==> config.mk <==
export PLATFORM = ihp-sg13g2
export DESIGN_NAME = display_arbiter
export DESIGN_NICKNAME = d
export VERILOG_FILES = /design/src/rtl/display_arb_pkg.sv /design/src/rtl/hold_timer.sv /design/src/rtl/display_arbiter.sv
export SDC_FILE = /design/constraint.sdc
export NUM_CORES = 1
export LEC_CHECK = 0
export ABC_AREA = 0
export BUFFER_PORTS_ARGS = -buffer_cell sg13g2_buf_2
export CAP_MARGIN = 20
export CORE_MARGIN = 22
export CORE_UTILIZATION = 30
export CTS_CLUSTER_SIZE = 7
export DETAILED_ROUTE_END_ITERATION = 12
export PLACE_DENSITY = 0.56
export SLEW_MARGIN = 20
export SYNTH_ARGS = -nofsm -noshare
export SYNTH_HDL_FRONTEND = slang
export SYNTH_SLANG_ARGS = --single-unit
==> constraint.sdc <==
create_clock -name clk -period 1.7 [get_ports clk]
set_clock_uncertainty 0.1 [all_clocks]
set_input_delay 0.17 -clock clk [delete_from_list [all_inputs] [get_ports clk]]
set_output_delay 0.17 -clock clk [all_outputs]
set_load 0.1 [all_outputs]
==> src/rtl/display_arb_pkg.sv <==
// Shared encodings for the two-requester seven-segment display arbiter.
package display_arb_pkg;

  // State values double as the owner code so owner can be driven straight from state.
  typedef enum logic [1:0] {
    ST_IDLE  = 2'b00,
    ST_OWN_A = 2'b01,
    ST_OWN_B = 2'b10
  } state_t;

  localparam logic [1:0] OWNER_NONE = 2'b00;
  localparam logic [1:0] OWNER_A    = 2'b01;
  localparam logic [1:0] OWNER_B    = 2'b10;

endpackage

==> src/rtl/hold_timer.sv <==
// Saturating down-counter that measures the minimum on-screen hold time.
module hold_timer #(
  parameter int unsigned CW = 27
) (
  input  logic          clk,
  input  logic          rst,
  input  logic          load,
  input  logic [CW-1:0] load_val,
  output logic          done
);

  logic [CW-1:0] count;

  always_ff @(posedge clk) begin
    if (rst) begin
      count <= '0;
    end else if (load) begin
      count <= load_val;
    end else if (count != '0) begin
      count <= count - CW'(1);
    end
  end

  assign done = (count == '0);

endmodule

==> src/rtl/display_arbiter.sv <==
// Round-robin owner of the 8-digit display datapath with a minimum hold before preemption.
module display_arbiter
  import display_arb_pkg::*;
#(
  parameter int unsigned HOLD_CYCLES = 100000000,
  parameter int unsigned CW          = 27
) (
  input  logic        clk,
  input  logic        rst,
  input  logic        req_a,
  input  logic [31:0] data_a,
  input  logic        req_b,
  input  logic [31:0] data_b,
  output logic        gnt_a,
  output logic        gnt_b,
  output logic [31:0] disp_data,
  output logic        disp_blank,
  output logic [1:0]  owner
);

  localparam logic [CW-1:0] HOLD_LOAD = CW'(HOLD_CYCLES - 1);

  state_t state;
  state_t state_nx;
  logic   last_b;
  logic   load;
  logic   hold_done;

  hold_timer #(.CW(CW)) u_hold_timer (
    .clk      (clk),
    .rst      (rst),
    .load     (load),
    .load_val (HOLD_LOAD),
    .done     (hold_done)
  );

  // State register; last_b remembers who was granted most recently for tie-breaking.
  always_ff @(posedge clk) begin
    if (rst) begin
      state  <= ST_IDLE;
      last_b <= 1'b1;
    end else begin
      state <= state_nx;
      if (load) begin
        last_b <= (state_nx == ST_OWN_B);
      end
    end
  end

  // Next-state: release beats everything, preemption only once the hold has expired.
  always_comb begin
    state_nx = state;
    load     = 1'b0;
    case (state)
      ST_IDLE: begin
        if (req_a && req_b) begin
          state_nx = last_b ? ST_OWN_A : ST_OWN_B;
        end else if (req_a) begin
          state_nx = ST_OWN_A;
        end else if (req_b) begin
          state_nx = ST_OWN_B;
        end
      end
      ST_OWN_A: begin
        if (!req_a) begin
          state_nx = req_b ? ST_OWN_B : ST_IDLE;
        end else if (req_b && hold_done) begin
          state_nx = ST_OWN_B;
        end
      end
      ST_OWN_B: begin
        if (!req_b) begin
          state_nx = req_a ? ST_OWN_A : ST_IDLE;
        end else if (req_a && hold_done) begin
          state_nx = ST_OWN_A;
        end
      end
      default: state_nx = ST_IDLE;
    endcase
    load = (state_nx != state) && (state_nx != ST_IDLE);
  end

  // Data follows the next owner so word, grant and owner change on the same edge.
  always_ff @(posedge clk) begin
    if (rst) begin
      disp_data <= 32'h0;
    end else begin
      case (state_nx)
        ST_OWN_A: disp_data <= data_a;
        ST_OWN_B: disp_data <= data_b;
        default:  disp_data <= disp_data;
      endcase
    end
  end

  assign owner      = state;
  assign gnt_a      = (state == ST_OWN_A);
  assign gnt_b      = (state == ST_OWN_B);
  assign disp_blank = (state == ST_IDLE);

endmodule
# --- Word level (Yosys, flattened, before mapping) ---
# Index checks and enable logic that the tools add are counted.
# W data, S select, Z words.
word_totals:
  register_bits: 62
  output_inout_bits: 37
classes:
  n_mux: 14
  n_eq_ne: 5
  n_reduce_logical: 11
  add_sub_neg: 1
ops:
  columns: ["operator", "n"]
  rows:
  - ["$pmux W32 S2", 1]
  - ["$mux W27", 2]
  - ["$logic_not A27 Y1", 1]
  - ["$reduce_bool A27 Y1", 1]
  - ["$sub A27 B1 Y27 const B", 1]
  - ["$mux W2", 9]
  - ["$pmux W2 S3", 1]
  - ["$reduce_bool A2 Y1", 3]
  - ["$eq A2 B1 Y1 const B", 2]
  - ["$eq A2 B2 Y1 const B", 2]
  - ["$logic_and A1 B1 Y1", 4]
  - ["$logic_not A2 Y1", 1]
  - ["$ne A2 B2 Y1", 1]
  - ["$reduce_or A2 Y1", 1]
  - ["$mux W1", 1]

# --- Depth between registers and ports, before layout ---
logic_depth:
  word_depth: 8
  depth_mapped: 10

# --- Hierarchy ---
# From an unflattened synthesis, not the netlist that was laid out.
unflattened:
  hier_cells: 435
  hier_area_um2: 7930.7
by_module_without_submodules:
  columns: ["module", "area_each_um2", "n_inst", "cells_per_inst"]
  rows:
  - ["display_arbiter", 5089.4, 1, 261]
  - ["hold_timer", 2841.3, 1, 174]

# --- Worst setup path before layout ---
# No wires, ideal clock.
synth_path:
  path_kind: "register to register"
  from: "register state[1], in the netlist owner[1]"
  to: "register disp_data[10]"
  setup_ns: 0.139
  arrival_ns: 2.048
  slack_ns: -0.587
  stages_incl_launch_ff: 10
  synth_period_minus_slack_ns: 2.287
  n_path_buf: 2
  cell_sequence: "dfrbpq_1 -> nor2_1 -> nand2_1 -> a22oi_1 -> o21ai_1 -> nand2b_1 -> buf_2 -> buf_2 -> a21oi_1 -> a221oi_1"
synth_lines:
  columns: ["item", "line", "rtl"]
  rows:
  - ["start: declaration", "display_arbiter.sv:23", "state_t state;"]
  - ["start signal: assignment", "display_arbiter.sv:43", "state <= state_nx;"]
  - ["$logic_not A2 Y1 *", null, null]
  - ["net disp_blank", "display_arbiter.sv:17", "output logic disp_blank,"]
  - ["$pmux W2 S3 *", "display_arbiter.sv:54", "case (state)"]
  - ["$eq A2 B2 Y1 or $eq A2 B1 Y1 (tied branches)", "display_arbiter.sv:88", "case (state_nx)"]
  - ["$pmux W32 S2 or $reduce_bool A2 Y1 (tied branches)", null, null]
  - ["end signal: assignment", "display_arbiter.sv:89", "ST_OWN_A: disp_data <= data_a;"]
  - ["end signal: assignment", "display_arbiter.sv:90", "ST_OWN_B: disp_data <= data_b;"]
  - ["end signal: assignment", "display_arbiter.sv:91", "default: disp_data <= disp_data;"]
  - ["end: declaration", "display_arbiter.sv:16", "output logic [31:0] disp_data,"]
# The timed path passes the listed nets; every way through them passes the cells marked *.
# A chain may end at the register's enable or synchronous reset.

# --- Final worst setup path ---
layout_path:
  from: "register u_hold_timer.count[9]"
  to: "register disp_data[13]"
layout_between:
  elab_chain_len: 7
layout_lines:
  columns: ["item", "line", "rtl"]
  rows:
  - ["start: declaration", "hold_timer.sv:12", "logic [CW-1:0] count;"]
  - ["start signal: assignment", "hold_timer.sv:18", "count <= load_val;"]
  - ["start signal: assignment", "hold_timer.sv:20", "count <= count - CW'(1);"]
  - ["$logic_not A27 Y1 *", "hold_timer.sv:24", "assign done = (count == '0);"]
  - ["$logic_and A1 B1 Y1, on equally long branches", "display_arbiter.sv:74, display_arbiter.sv:67", null]
  - ["$mux W2, on equally long branches", "display_arbiter.sv:74, display_arbiter.sv:67", null]
  - ["$mux W2, on equally long branches", "display_arbiter.sv:72, display_arbiter.sv:65", null]
  - ["$pmux W2 S3 *", "display_arbiter.sv:54", null]
  - ["$eq A2 B2 Y1 or $eq A2 B1 Y1 (tied branches)", "display_arbiter.sv:88", null]
  - ["$pmux W32 S2 or $reduce_bool A2 Y1 (tied branches)", null, null]
# Every way passes the cells marked *; elsewhere a longest branch is shown, timed or not.

==> run summary <==
critical setup path kind: flop to flop
fin crit share: 108.6%
CTS tree: built
Synth cell types: 29
cell with the most instances after synthesis: dfrbpq_1
Die W: 182.7 um
CP endpoint kind: flop
failing checks: max-fanout violations, negative setup slack
simple-gate share of the synthesized area: 17.07%
worst-margin pin slew: 0.2695 ns
Clock Latency Late Sink: 0.33 ns
switching pwr: 1.135 mW
setup TNS: -2.987 ns
status: finished with violations
CTS Buf Count: 17
count of final max-slew check failures: 0
antenna violations before repair: 0
# diodes: 0
mux share of post-synthesis cell area: 0%
Die Span Y: 182.7 um
min Tclk post-route: 1.846 ns
Overall Global Routing Usage: 6.531%
drt pass-1 iters: 4
routed length per placed instance: 23.44 um
Max stage delay on crit path: 0.22 ns
vias per std cell: 5.141
Finished Cell Area: 9406 um2
main combinational cell family by area after synthesis: compound AO/OA/AOI/OAI gates
Ys Warns: 1
final hold vios: 0
sequential power share: 49.3%
Area Overhead vs Synth: 62.97%
Cell Area, Synth: 5772 um2
IO Port Bufs: 104
Final HPWL DP: 11060 um
Synth top cells by count: dfrbpq_1, a21oi_1, nand2_1
RSZ-0062 raised after global routing: yes
leading area contributor after synthesis: dfrbpq_1
share of cells above drive strength 1: 25.45%
Logic pwr share: 23.0%
first-pass GRT wire length: 24290 um
synth top area cells: dfrbpq_1, a221oi_1, a21oi_1
internal power: 3.330 mW
Clk pin slew, worst setup/hold paths: 0.03 ns
Primary FF master, synth: dfrbpq_1
Worst VDD drop: 0.004527 V
clock sinks: 62
tap cells: 0
clock power share: 27.7%
vias in the first global route: 3643
post-route core utilization: 50.00%
CP Launch Type: flop
Core Footprint: 18810 um2
root buffer cell: buf_4
Sw Share: 25.42%
compound-cell area share of the yosys netlist: 18.80%
Layout Nets: 723
largest net degree at the start of global routing: 17
Worst EP arrival: 1.94 ns
Min Hold Slack: 0.008588 ns
Mean Syn Cell Area: 16.63 um2
Yosys reg bits: 62
critical path fanouts, max: 8
gpl congestion: 0.5784
Longest Clk Path Bufs: 2
Residual DRC: 0
PwrDens: 474.9 nW/um2
worst hold path class: primary input to flop
Non-Filler Instances: 668
share of the synthesized area in the top cell type: 52.63%
DP Cell Count: 559
Post-DP Area: 7593 um2
xor/xnor share of the synthesized area: 3.772%
max cap viols: 0
leakage: 657.1 nW
count of final setup violators: 50
relative slew slack: 89.25%
post-route ant nets: 0
FMAX: 541.6 MHz
crit-path cells: or4_1 -> nor4_2 -> nand4_1 -> a21o_1 -> a221oi_1 -> buf_4 -> buf_1 -> buf_8 -> a21oi_1 -> a221oi_1
GRT overflow: 0
Rows: 36
Initial Util: 30.68%
DR iter-0 viols: 181
Ports: 105
DR vias: 3434
register area share after synthesis: 52.63%
final wirelength: 15660 um
Req. time, crit path: 1.79 ns
most frequent CP cell: a221oi_1
max-fanout violation count: 1
H-tree depth: 4
Post-Synthesis Cells: 347
DIE AREA: 33380 um2
Fillers: 1085
crit path max-delay cell type: or4_1
PnR worst setup slack: -0.1464 ns
[worst max-delay path, delay by kind of cell (launching register included)]
kind | cells | cell delay (ns)
AND/OR/NAND/NOR | 3 | 0.54
AO/OA/AOI/OAI | 4 | 0.50
buffers and inverters | 3 | 0.38
flip-flops | 1 | 0.17
[per-layer routing]
metal | share of wire [%] | vias to the layer above | wire [um] | track usage, %
Metal1 | - | 1829 | - | -
Metal4 | 3.1 | 0 | 488 | 0.4062
Metal5 | 0 | - | 0 | 0
Metal3 | 43 | 87 | 6670 | 10.07
Metal2 | 54 | 1518 | 8497 | 16.43
[power by group through the flow]
stage | registers [mW] | clock network (mW) | logic [mW]
3_5_place_dp | 2.22 | 0 | 0.876
5_1_grt | 2.21 | 1.34 | 1.09
4_1_cts | 2.20 | 1.27 | 0.993
2_1_floorplan | 2.51 | 0 | 0.305
6_report | 2.20 | 1.24 | 1.03
3_3_place_gp | 2.21 | 0 | 0.870
[registers in the layout, indices dropped and copies added, names as in the netlist]
signal / count
owner: 2
u_hold_timer.count: 27
last_b: 1
disp_data: 32
[final cells by class]
class / count / area [um2] / share of cell area (%)
clock buffer: 30 / 486.3 / 5.170
clock inverter: 2 / 10.89 / 0.1157
inverter: 36 / 196.0 / 2.083
multi-input combinational: 223 / 2379 / 25.29
sequential: 62 / 3045 / 32.37
tie: 62 / 450.0 / 4.784
timing repair buffer: 253 / 2840 / 30.19
[cells by family (layout without fill, tap and decap cells)]
kind of cell / Yosys count / in the layout
AOI/OAI and AO/OA: 99 / 99
xor gates and xnor gates: 15 / 15
buffers and inverters: 61 / 321
DFF: 62 / 62
other: 1 / 62
and+or+nand+nor: 109 / 109
[final timing paths]
check / slack (ns) / endpoint / startpoint / depth (start not counted)
worst max-delay path: -0.15 / disp_data[13] / u_hold_timer.count[9] / 10
worst max register to register: -0.15 / disp_data[13] / u_hold_timer.count[9] / 10
worst min register to register: 0.22 / disp_data[30] / disp_data[30] / 2
worst min-delay path: 0.009 / u_hold_timer.count[10] / rst / 3
[timing repair]
action                                  CTS  global route
resized for setup                        17            13
endpoints found under the hold margin    32             0
endpoints found under the setup margin   54            61
hold buffers                             64             0
gates cloned                              0             0
setup buffers                             6             9
pin swaps                                 7             9
[layout by cell type, fill, tap and decap left out]
master         count
tiehi             62
a22oi_1            2
or3_1              5
a21oi_2           12
dfrbpq_2           4
dfrbpq_1          58
buf_8             26
or2_1              4
inv_1             38
buf_1             73
nor4_1             2
nand2_2            1
and3_1             1
o21ai_1           12
nor2_1             7
nor4_2             4
a21o_1             1
nand3_1            9
nor2b_2            2
nand3b_1           2
and2_1             8
xnor2_1            7
dlygate4sd3_1     64
a21oi_1           39
nand2b_1           4
nand4_1            1
buf_2            111
nor2_2             1
or4_1              2
xor2_1             8
buf_4              9
nor2b_1           10
nand2_1           40
a221oi_1          33
nor3_1             6
[per-stage QoR]
step / setup slack, ns / power (mW)
global route: -0.2584 / 4.644
finish: -0.1464 / 4.466
detailed placement: -0.1739 / 3.092
CTS: -0.1410 / 4.467
floorplan: -0.03549 / 2.811
global placement: -0.1140 / 3.082
Note: power is estimated with default switching activity, not from simulation.
